--- src/rtl/sampler_drum_voice_reader_if.sv ---
// sampler_drum_voice_reader_if: word read port between a drum voice and sample memory
interface sampler_drum_voice_reader_if;
    logic        mem_rd;
    logic [19:0] mem_addr;
    logic [15:0] mem_rdata;
    logic        mem_rvalid;
    modport master (output mem_rd, mem_addr, input mem_rdata, mem_rvalid);
    modport slave  (input mem_rd, mem_addr, output mem_rdata, mem_rvalid);
endinterface

--- src/rtl/sampler_drum_voice_reader.sv ---
// sampler_drum_voice_reader: one-shot drum voice that streams sample words to the mixer on sample ticks
module sampler_drum_voice_reader #(
    parameter logic [19:0] SAMPLE_LEN = 20'h08000,
    parameter bit          ONE_SHOT   = 1'b1
) (
    input  logic                               clk,
    input  logic                               rst_n,
    input  logic [19:0]                        note_addr,
    input  logic                               invalid_note,
    input  logic                               sample_tick,
    sampler_drum_voice_reader_if.master        mem,
    output logic [15:0]                        audio_out,
    output logic                               audio_valid,
    output logic                               busy,
    output logic                               underrun
);
    typedef enum logic [1:0] {IDLE, FETCH, WAIT_TICK} state_t;
    state_t      state;
    logic        prev_invalid, pend, rel_pend, zero_pend;
    logic [19:0] prev_addr, base, offset, pend_addr, next_off, load_addr;
    logic [15:0] data_buf;
    logic        trig, stop, quit, load;
    assign trig      = !invalid_note && (prev_invalid || note_addr != prev_addr);
    assign stop      = !ONE_SHOT && invalid_note && !prev_invalid;
    assign quit      = (rel_pend && !trig) || stop;
    assign next_off  = offset + 20'd1;
    assign busy      = state != IDLE;
    // a read in flight is never aborted: a retrigger reloads only once it completes
    assign load      = (trig && state != FETCH) ||
                       (state == FETCH && mem.mem_rvalid && !quit && (pend || trig));
    assign load_addr = (state == FETCH && !trig) ? pend_addr : note_addr;
    always_ff @(posedge clk or negedge rst_n) begin
        if (!rst_n) begin
            state        <= IDLE;
            prev_invalid <= 1'b1;
            prev_addr    <= '0;
            base         <= '0;
            offset       <= '0;
            pend         <= 1'b0;
            pend_addr    <= '0;
            rel_pend     <= 1'b0;
            zero_pend    <= 1'b0;
            data_buf     <= '0;
            mem.mem_rd   <= 1'b0;
            mem.mem_addr <= '0;
            audio_out    <= '0;
            audio_valid  <= 1'b0;
            underrun     <= 1'b0;
        end else begin
            prev_invalid <= invalid_note;
            prev_addr    <= note_addr;
            audio_valid  <= 1'b0;
            underrun     <= 1'b0;
            case (state)
                IDLE: begin
                    if (zero_pend && sample_tick) begin
                        audio_out   <= '0;
                        audio_valid <= 1'b1;
                        zero_pend   <= 1'b0;
                    end
                end
                FETCH: begin
                    underrun <= sample_tick;
                    if (trig) begin
                        pend      <= 1'b1;
                        pend_addr <= note_addr;
                        rel_pend  <= 1'b0;
                    end else if (stop) rel_pend <= 1'b1;
                    if (mem.mem_rvalid) begin
                        pend       <= 1'b0;
                        rel_pend   <= 1'b0;
                        mem.mem_rd <= 1'b0;
                        data_buf   <= mem.mem_rdata;
                        state      <= quit ? IDLE : WAIT_TICK;
                        zero_pend  <= quit;
                    end
                end
                WAIT_TICK: begin
                    if (stop) begin
                        state     <= IDLE;
                        zero_pend <= 1'b1;
                    end else if (sample_tick && !trig) begin
                        audio_out   <= data_buf;
                        audio_valid <= 1'b1;
                        offset      <= next_off;
                        if (next_off == SAMPLE_LEN) begin
                            state     <= IDLE;
                            zero_pend <= 1'b1;
                        end else begin
                            mem.mem_addr <= base + next_off;
                            mem.mem_rd   <= 1'b1;
                            state        <= FETCH;
                        end
                    end
                end
                default: state <= IDLE;
            endcase
            if (load) begin
                base         <= load_addr;
                offset       <= '0;
                mem.mem_addr <= load_addr;
                mem.mem_rd   <= 1'b1;
                state        <= FETCH;
                zero_pend    <= 1'b0;
            end
        end
    end
endmodule

--- src/flat_wrapper.sv ---
// flat-port wrapper written by rule: the top's interface ports become plain ports
module sampler_drum_voice_reader_flat 
#(
    parameter logic [19:0] SAMPLE_LEN = 20'h08000,
    parameter bit          ONE_SHOT   = 1'b1
)
  (clk, rst_n, note_addr, invalid_note, sample_tick, audio_out, audio_valid, busy, underrun, mem_mem_rd, mem_mem_addr, mem_mem_rdata, mem_mem_rvalid);
  sampler_drum_voice_reader_if mem_i ();
  input  logic clk;
  input  logic rst_n;
  input  logic [19:0] note_addr;
  input  logic invalid_note;
  input  logic sample_tick;
  output logic [15:0] audio_out;
  output logic audio_valid;
  output logic busy;
  output logic underrun;
  output wire logic [$bits(mem_i.mem_rd)-1:0] mem_mem_rd;
  output wire logic [$bits(mem_i.mem_addr)-1:0] mem_mem_addr;
  input wire logic [$bits(mem_i.mem_rdata)-1:0] mem_mem_rdata;
  input wire logic [$bits(mem_i.mem_rvalid)-1:0] mem_mem_rvalid;
  assign mem_mem_rd = mem_i.mem_rd;
  assign mem_mem_addr = mem_i.mem_addr;
  assign mem_i.mem_rdata = mem_mem_rdata;
  assign mem_i.mem_rvalid = mem_mem_rvalid;
  sampler_drum_voice_reader #(.SAMPLE_LEN(SAMPLE_LEN), .ONE_SHOT(ONE_SHOT)) u_core (.clk(clk), .rst_n(rst_n), .note_addr(note_addr), .invalid_note(invalid_note), .sample_tick(sample_tick), .mem(mem_i), .audio_out(audio_out), .audio_valid(audio_valid), .busy(busy), .underrun(underrun));
endmodule
--- config.mk ---
export PLATFORM = ihp-sg13g2
export DESIGN_NAME = sampler_drum_voice_reader_flat
export DESIGN_NICKNAME = d
export VERILOG_FILES = /design/src/rtl/sampler_drum_voice_reader_if.sv /design/src/rtl/sampler_drum_voice_reader.sv /design/src/flat_wrapper.sv
export SDC_FILE = /design/constraint.sdc
export NUM_CORES = 1
export LEC_CHECK = 0
export ABC_AREA = 1
export BUFFER_PORTS_ARGS = -buffer_cell sg13g2_buf_2
export CORE_MARGIN = 20
export CORE_UTILIZATION = 55
export CTS_CLUSTER_SIZE = 8
export DETAILED_ROUTE_END_ITERATION = 16
export PLACE_DENSITY = 0.82
export SYNTH_ARGS = -nofsm -noshare
export SYNTH_HDL_FRONTEND = slang
export SYNTH_SLANG_ARGS = --single-unit
--- constraint.sdc ---
create_clock -name clk -period 6.67 [get_ports clk]
set_clock_uncertainty 0.1 [all_clocks]
set_input_delay 0 -clock clk [delete_from_list [all_inputs] [get_ports clk]]
set_output_delay 0 -clock clk [all_outputs]
set_load 0.005 [all_outputs]
==> qor.txt, run 1 <==
Total GRT Usage: 9.153%
Port Buffers: 80
die area: 0.03672 mm2
Least-Margin Pin Slew: 0.3378 ns
Top Ports: 81
Nets: 1028
via count: 5926
worst skew pair latency: 0.37 ns
worst rel slew slack: 86.53%
max-slew violations: 0
Yosys top cell area share: 54.25%
Avg Cell Area, Syn: 16.13 um2
max-fanout violation count: 1
most frequent cells in the layout: 140 x dfrbpq_1, 128 x nand2_1, 115 x inv_1
Mapped Nets: 825
setup tns final: 0 ns
CP required: 6.81 ns
largest net degree at the start of global routing: 17
share of cells above drive strength 1: 15.85%
Routed Antenna Nets: 0
setup repair after global routing missed its margin: no
clock tree buffer depth: 3
final core occ: 70.57%
H-Tree Depth: 5
vias in the first global route: 5999
tap cells: 0
post-DP HPWL: 17520 um
final setup margin: 3.511 ns
crit path capture type: flip-flop
WL Metal4: 1007 um
sequential-to-total area share from yosys stat: 54.25%
GP Congestion: 0.5173
total iterations of the first detailed-routing run: 5
GRT Residual Overflow: 0
WP buf/inv: 6
Die W: 191.6 um
first-pass GRT wire length: 38870 um
final hold violation count: 0
CTS sink count: 140
Critical Path Fanout Max: 8
initial antenna violation count: 0
Synth area leaders: dfrbpq_1 54%, nand2_1 7.3%, o21ai_1 7.2%
Finish-stage setup viols: 0
Worst EP arrival: 3.30 ns
Top Layer Used: Metal4
WL Metal2: 13780 um
Setup Crit Path Kind: reg -> reg
DR WL/cell: 24.72 um
Pwr Density: 212.3 mW/mm2
Initial Util: 56.72%
Ys Warns: 1
Max Cap Viol: 0
footprint of the multi-input gates: 0.004830 mm2
Yosys top cell by area: dfrbpq_1
Cell Rows: 39
count of hold buffers inserted by post-cts repair: 46
Mapped Cells: 784
Min-Delay Path Class: in -> reg
type of origin of the critical path: flip-flop
Inserted Clock Buffers: 49
DR iter-0 viols: 278
violated checks: max-fanout violations
clock transition at the registers of the reported paths: 0.03 ns
# DRC: 0
peak supply drop: 3545 uV
min cycle time layout: 3.159 ns
Top cell by count, worst path: nor2_2
Die H: 191.6 um
post-CTS setup buffer count: 0
Clock Root Buffer: buf_8
Ant. Diodes: 0
Register Area: 0.006858 mm2
Design Area, Final: 0.01573 mm2
commonest non-fill, non-tap cell in the layout: dfrbpq_1
Leak: 550.6 nW
area grow syn2layout: 24.43%
Hold Slack: 0.02662 ns
crit share post-route: 47.37%
outcome: complete, but fails checks
Vias per Instance: 5.944
pre-CTS WS: 3.598 ns
Routed WL: 24640 um
CTS tree: done
post-synth cell types: 28
Post-DP Area: 0.01341 mm2
number of synthesized register bits: 140
Resize count post-CTS: 0
Fill cells: 941
Fmax: 0.3165 GHz
CP top delay family: simple AND/OR/NAND/NOR gates
mapped cell area: 0.01264 mm2
Metal3 wire length: 9857 um
Worst path max stage delay: 0.26 ns
Critical-path top delay cell: dfrbpq_1
Core Region: 0.02229 mm2
-- area by class of cell --
class / instances / area share [%]
sequential: 140 / 43.60
multi-input combinational: 507 / 30.70
timing repair buffer: 183 / 12.02
clock buffer: 49 / 9.562
inverter: 106 / 3.702
clock inverter: 12 / 0.4152
-- stage by stage --
stage,std cells,power (W)
after floorplan,784,0.002093
after global placement,890,0.002270
after detailed placement,890,0.002296
final,997,0.003340
after CTS,997,0.003336
after global routing,997,0.003483
-- layer usage --
layer	GRT usage, %	up-vias
Metal4	0.3688	0
Metal1	-	3083
Metal2	24.54	2671
Metal5	0	-
Metal3	13.10	172
-- synthesized netlist by cell type --
cell	count
a22oi_1	3
nand2_2	7
buf_1	26
o21ai_1	100
xor2_1	6
xnor2_1	17
nor3_1	3
a21oi_1	52
mux2_1	29
nor2_2	8
nand4_1	4
nor2_1	45
and2_1	4
nand2b_2	2
a21oi_2	8
buf_8	2
nand2b_1	19
nor2b_1	5
nor4_1	3
a21o_1	14
nand3_1	48
or2_2	1
nand3b_1	1
inv_1	103
buf_16	3
nand2_1	128
inv_2	3
dfrbpq_1	140
-- path summary, 6_finish.rpt --
| path | start | to | slack (ns) | cells past startpoint |
|---|---|---|---|---|
| worst max-delay path | u_core.offset[0] | u_core.mem.mem_addr[19] | 3.51 | 25 |
| worst min-delay path | note_addr[17] | u_core.prev_addr[17] | 0.03 | 2 |
| worst max register to register | u_core.offset[0] | u_core.mem.mem_addr[19] | 3.51 | 25 |
| worst min register to register | u_core.zero_pend | u_core.zero_pend | 0.19 | 2 |
| max in group asynchronous | rst_n | u_core.data_buf[4] | 5.19 | 7 |
| min in group asynchronous | rst_n | u_core.base[12] | 0.12 | 2 |
-- state kept, by name (all words and copies together) (netlist names), 2 cells and up --
| name | cells |
|---|---|
| u_core.state | 2 |
| u_core.data_buf | 16 |
| u_core.base | 20 |
| u_core.pend_addr | 20 |
| u_core.prev_addr | 20 |
| u_core.mem.mem_addr | 20 |
| u_core.offset | 20 |
| u_core.audio_out | 16 |
-- cells by family after synthesis --
family,count (synthesis),synth area share (%)
compound gates,177,13.49
simple gates,278,17.91
flops,140,54.25
mux,29,4.162
buf+inv,137,7.549
xor+xnor,23,2.641
-- power by group --
part	internal (W)	total [W]	switching [W]
sequential	0.00153	0.00163	0.0000953
clock	0.000715	0.00102	0.000301
combinational	0.000308	0.000693	0.000385
(Power assumes the default switching activity.)
==> run 2: changes to the inputs <==
clock period = 3.1 ns   (was 6.67 ns; I/O delays follow)
==> qor.txt, run 2 (synthesis gave the netlist of run 1 again) <==
outcome: complete, but fails checks
violated checks: max-fanout violations
total iterations of the first detailed-routing run: 4 (-1)
Die W: 191.6 um (unchanged)
Initial Util: 56.72% (unchanged)
Cells after DPL: 890 (unchanged)
Setup Crit Path Kind: reg -> reg
min cycle time layout: 2.892 ns (-0.2669 ns)
max-slew violations: 0 (unchanged)
GRT Residual Overflow: 0 (unchanged)
non-filler cells, final: 1001 (+0.40%)
Finish-stage setup viols: 0 (unchanged)
WP buf/inv: 4 (-2)
Least-Margin Pin Slew: 0.3302 ns (-0.007527 ns)
crit path capture type: flip-flop
Critical Path Fanout Max: 7 (-1)
Fmax: 0.3457 GHz (+9.2%)
Port Buffers: 80 (unchanged)
R2R Path End: u_core.mem.mem_addr[2]
CTS sink count: 140 (unchanged)
Pwr Density: 456.7 mW/mm2 (+120%)
worst skew pair latency: 0.37 ns (about the same)
Worst R2R Start: u_core.offset[1]
Vias per Instance: 5.885 (-0.99%)
Hold EP: u_core.prev_addr[11]
CP top delay family: simple AND/OR/NAND/NOR gates
H-Tree Depth: 5 (unchanged)
Core Region: 0.02229 mm2 (unchanged)
footprint of the multi-input gates: 0.004830 mm2 (unchanged)
setup repair after global routing missed its margin: no
Worst path max stage delay: 0.22 ns (-0.04 ns)
Metal3 wire length: 9882 um (+0.25%)
Worst EP arrival: 3.03 ns (-0.27 ns)
post-DP HPWL: 17350 um (-0.96%)
Ant. Diodes: 0 (unchanged)
peak supply drop: 5245 uV (+48%)
CTS tree: done
final hold violation count: 0 (unchanged)
Max Cap Viol: 0 (unchanged)
WL Metal2: 13430 um (-2.5%)
Register Area: 0.006860 mm2 (about the same)
largest net degree at the start of global routing: 17 (unchanged)
type of origin of the critical path: flip-flop
via count: 5891 (-0.59%)
Routed Antenna Nets: 0 (unchanged)
share of cells above drive strength 1: 16.38% (+0.54 points)
Top cell by count, worst path: nor2_2
worst r2r path cells: 22 (-12%)
first-pass GRT wire length: 37790 um (-2.8%)
Leak: 540.3 nW (-1.9%)
Clock Root Buffer: buf_8
R2R Setup Slk: 0.21 ns (-3.30 ns)
DR WL/cell: 24.23 um (-2.0%)
vias in the first global route: 5832 (-2.8%)
CP required: 3.24 ns (-3.57 ns)
Top Ports: 81 (unchanged)
crit share post-route: 93.30% (+46 points)
clock tree buffer depth: 3 (unchanged)
Min-Delay Path Class: in -> reg
Die H: 191.6 um (unchanged)
Fill cells: 965 (+2.6%)
crit-path cells: nand2_2 -> nor2_2 -> nand4_1 -> nand2b_2 -> nand2b_2 -> nor2_2 -> nand4_1 -> inv_2 -> nand2_2 -> nor2_2 -> nand3_1 -> nor2_2 -> inv_2 -> nor2_2 -> nand2_2 -> xor2_1 -> nand3_1 -> inv_2 -> a21oi_2 -> nand2_2 -> buf_2 -> mux2_1
WL Metal4: 929 um (-7.7%)
Routed WL: 24260 um (-1.6%)
DR iter-0 viols: 314 (+13%)
Total GRT Usage: 8.949% (-0.20 points)
setup tns final: 0 ns (unchanged)
# DRC: 0 (unchanged)
worst rel slew slack: 86.83% (+0.30 points)
commonest non-fill, non-tap cell in the layout: dfrbpq_1
most frequent cells in the layout: 139 x dfrbpq_1, 128 x nand2_1, 115 x inv_1
Inserted Clock Buffers: 49 (unchanged)
tap cells: 0 (unchanged)
hold wc startpoint: note_addr[11]
Hold Slack: 0.02485 ns (-0.001771 ns)
max-fanout violation count: 1 (unchanged)
GP Congestion: 0.5169 (about the same)
Cell Rows: 39 (unchanged)
Nets: 1032 (+0.39%)
area grow syn2layout: 25.04%
die area: 0.03672 mm2 (unchanged)
hold path depth: 2 (unchanged)
initial antenna violation count: 0 (unchanged)
overall power: 0.007220 W (+120%)
Critical-path top delay cell: dfrbpq_1
clock transition at the registers of the reported paths: 0.03 ns (about the same)
## run 2: cell types whose count changed in the layout (fill, tap and decap cells not counted)
cell,previous run,this run
dlygate4sd3_1,46,49
buf_1,57,53
dfrbpq_1,140,139
buf_4,0,2
dfrbpq_2,0,1
buf_2,80,83
## run 2: how the worst max path moves through the flow
stage / startpoint / to / slack (ns) / depth (start not counted)
2_1_floorplan: u_core.offset[0] / u_core.mem.mem_addr[2] / 0.61 / 24
3_3_place_gp: u_core.offset[0] / u_core.mem.mem_addr[10] / 0.28 / 22
3_5_place_dp: u_core.offset[0] / u_core.mem.mem_addr[10] / 0.13 / 22
4_1_cts: u_core.offset[0] / u_core.mem.mem_addr[10] / 0.11 / 22
5_1_grt: u_core.offset[1] / u_core.mem.mem_addr[10] / 0.02 / 22
6_report: u_core.offset[1] / u_core.mem.mem_addr[2] / 0.21 / 22
## run 2: routing by layer
| layer | vias up | GRT usage (%) | share of wire (%) |
|---|---|---|---|
| Metal5 | - | 0 | 0.078 |
| Metal4 | 2 | 0.2336 | 3.8 |
| Metal3 | 151 | 12.98 | 41 |
| Metal2 | 2651 | 23.90 | 55 |
| Metal1 | 3087 | - | - |
## run 2: worst reg2reg max path, stage by stage (launching register included)
cell and delay (ns):
dfrbpq_1 0.22, nand2_2 0.08, nor2_2 0.08, nand4_1 0.17
nand2b_2 0.17, nand2b_2 0.13, nor2_2 0.10, nand4_1 0.22
inv_2 0.06, nand2_2 0.08, nor2_2 0.08, nand3_1 0.15
nor2_2 0.11, inv_2 0.04, nor2_2 0.06, nand2_2 0.07
xor2_1 0.14, nand3_1 0.13, inv_2 0.07, a21oi_2 0.07
nand2_2 0.12, buf_2 0.15, mux2_1 0.18
## run 2: area by class of cell
| cell class | instances | area share (%) |
|---|---|---|
| clock inverter | 12 | 0.4132 |
| clock buffer | 49 | 9.515 |
| inverter | 106 | 3.684 |
| multi-input combinational | 507 | 30.55 |
| sequential | 140 | 43.39 |
| timing repair buffer | 187 | 12.44 |
## run 2: where the power goes
part	switching [W]	internal (W)	total (W)
Combinational	0.000835	0.000694	0.00153
Clock	0.000645	0.00154	0.00218
Sequential	0.000205	0.00330	0.00351
Total	0.00168	0.00553	0.00722
## run 2: repair_timing
item	4_1_cts	5_1_grt
setup endpoints to repair	0	19
resized for setup	0	8
setup buffers	0	1
endpoints found under the hold margin	103	0
hold buffers	49	0
## run 2: metrics by stage
stage	worst slack [ns]	area, um2	utilization [%]
final	0.2076	15810	70.92
after global placement	0.2845	13410	60.16
after floorplan	0.6078	12640	-
after global routing	0.02022	15810	70.92
after detailed placement	0.1291	13410	60.16
after CTS	0.1072	15780	70.79
==> run 3: changes to the inputs <==
CORE_MARGIN = 24   (was 20)
TNS_END_PERCENT = 20   (was unset)
==> qor.txt, run 3 (synthesis gave the netlist of run 1 again) <==
# DRC: 0 (unchanged)
Die H: 199.6 um (+4.2%)
Finish-stage setup viols: 0 (unchanged)
Port Buffers: 80 (unchanged)
setup tns final: 0 ns (unchanged)
Routed Antenna Nets: 0 (unchanged)
setup repair after global routing missed its margin: no
Core Region: 0.02229 mm2 (unchanged)
Worst EP arrival: 2.98 ns (-0.05 ns)
peak supply drop: 12980 uV (+150%)
Metal3 wire length: 9796 um (-0.87%)
Critical-path top delay cell: dfrbpq_1
Clock Root Buffer: buf_8
min cycle time layout: 2.836 ns (-0.05680 ns)
via count: 5934 (+0.73%)
Design Area, Final: 0.01579 mm2 (about the same)
tap cells: 0 (unchanged)
Worst Setup SP: u_core.offset[0]
Post-DP Area: 0.01341 mm2 (unchanged)
worst skew pair latency: 0.37 ns (about the same)
H-Tree Depth: 5 (unchanged)
Top Layer Used: Metal4
crit path capture type: flip-flop
max-fanout violation count: 1 (unchanged)
Least-Margin Pin Slew: 0.4122 ns (+0.08193 ns)
worst r2r path cells: 24 (+9.1%)
overall power: 0.007219 W (about the same)
clock tree buffer depth: 3 (unchanged)
type of origin of the critical path: flip-flop
clock transition at the registers of the reported paths: 0.02 ns (about the same)
Top cell by count, worst path: nor2_2
post-DP HPWL: 17710 um (+2.1%)
Total GRT Usage: 8.607% (-0.34 points)
WL Metal2: 14000 um (+4.3%)
crit-path cells: nand2_2 -> nor2_2 -> nand4_1 -> nand2b_2 -> nand2b_2 -> nor2_2 -> nand4_1 -> buf_2 -> inv_2 -> nand2_2 -> nor2_2 -> nand3_1 -> nor2_2 -> inv_2 -> nor2_2 -> nand2_2 -> xor2_1 -> nand3_1 -> inv_2 -> a21oi_2 -> nand2_2 -> buf_1 -> a21oi_2 -> a21o_1
Vias per Instance: 5.928 (+0.73%)
area grow syn2layout: 24.93% (about the same)
Ant. Diodes: 0 (unchanged)
Worst path max stage delay: 0.26 ns (+0.04 ns)
worst rel slew slack: 83.56% (-3.3 points)
Fmax: 0.3527 GHz (+2.0%)
GP Congestion: 0.4970 (-3.8%)
CTS sink count: 140 (unchanged)
DR WL/cell: 24.99 um (+3.1%)
Pwr Density: 457.0 mW/mm2 (about the same)
Max Cap Viol: 0 (unchanged)
Top Ports: 81 (unchanged)
GRT Residual Overflow: 0 (unchanged)
Setup Crit Path Kind: reg -> reg
final hold violation count: 0 (unchanged)
die area: 0.03985 mm2 (+8.5%)
DR iter-0 viols: 297 (-5.4%)
vias in the first global route: 5771 (-1.0%)
commonest non-fill, non-tap cell in the layout: dfrbpq_1
Leak: 546.6 nW (+1.2%)
CP required: 3.25 ns (about the same)
total iterations of the first detailed-routing run: 5 (+1)
initial antenna violation count: 0 (unchanged)
crit share post-route: 91.47% (-1.8 points)
largest net degree at the start of global routing: 17 (unchanged)
WL Metal4: 1214 um (+31%)
R2R Setup Slk: 0.26 ns (+0.06 ns)
crit path capture: u_core.mem.mem_addr[11]
Initial Util: 56.72% (unchanged)
Critical Path Fanout Max: 7 (unchanged)
max-slew violations: 0 (unchanged)
Nets: 1032 (unchanged)
R2R Path End: u_core.mem.mem_addr[11]
Routed WL: 25010 um (+3.1%)
Inserted Clock Buffers: 49 (unchanged)
first-pass GRT wire length: 38770 um (+2.6%)
Min-Delay Path Class: in -> reg
Cell Rows: 39 (unchanged)
Worst R2R Start: u_core.offset[0]
share of cells above drive strength 1: 16.18% (-0.20 points)
Die W: 199.6 um (+4.2%)
most frequent cells in the layout: 140 x dfrbpq_1, 128 x nand2_1, 115 x inv_1
hold path depth: 2 (unchanged)
violated checks: max-fanout violations
CTS tree: done
outcome: complete, but fails checks
[run 3: cell types whose count changed in the layout (fill, tap and decap cells not counted)]
cell      delta
dfrbpq_1     +1
dfrbpq_2     -1
buf_1        +1
buf_2        +1
buf_4        -2
[run 3: worst min path at each step]
| stage | from | endpoint | slack, ns |
|---|---|---|---|
| detailed placement | note_addr[5] | u_core.prev_addr[5] | -0.003 |
| global route | note_addr[15] | u_core.prev_addr[15] | 0.02 |
| floorplan | note_addr[0] | u_core.prev_addr[0] | -0.07 |
| CTS | note_addr[0] | u_core.prev_addr[0] | 0.0001 |
| finish | note_addr[3] | u_core.prev_addr[3] | 0.04 |
| global placement | note_addr[7] | u_core.prev_addr[7] | -0.004 |
[run 3: cell type report]
| type | instances | area (um2) |
|---|---|---|
| Clock buffer | 49 | 1504 |
| Fill cell | 927 | 6496 |
| Sequential cell | 140 | 6858 |
| Clock inverter | 12 | 65.32 |
| Inverter | 106 | 582.4 |
| Timing Repair Buffer | 187 | 1954 |
| Multi-Input combinational cell | 507 | 4830 |
[run 3: through the flow]
step                      utilization [%]  setup slack (ns)  cells  hold slack, ns
after floorplan                         -            0.6078    784        -0.06777
after global placement              60.16            0.3078    890       -0.003923
after detailed placement            60.16            0.1970    890       -0.003004
after CTS                           70.72            0.1849    999       0.0001294
after global routing                70.86           0.02708   1001         0.01940
final                               70.86            0.2644   1001         0.03626
[run 3: timing repair]
| action | in CTS | in global routing |
|---|---|---|
| endpoints found under the setup margin | 0 | 16 |
| hold endpoints to repair | 105 | 1 |
| hold buffers | 48 | 1 |
| gates resized for setup | 0 | 3 |
| setup buffers | 0 | 1 |
[run 3: metal layers]
| layer | GRT usage [%] | vias up |
|---|---|---|
| Metal3 | 12.31 | 162 |
| Metal4 | 0.2921 | 0 |
| Metal5 | 0 | - |
| Metal1 | - | 3093 |
| Metal2 | 23.05 | 2679 |
[run 3: report_power, final]
part | switching (W) | total [W] | internal [W]
Sequential | 0.000211 | 0.00351 | 0.00330
Combinational | 0.000832 | 0.00152 | 0.000685
Clock | 0.000650 | 0.00219 | 0.00154
[run 3: critical path, delay by kind of cell, from the launching register on]
kind | cells | cell delay [ns]
flops | 1 | 0.26
xor+xnor | 1 | 0.15
compound gates | 3 | 0.24
simple gates | 15 | 1.56
buf+inv | 5 | 0.41
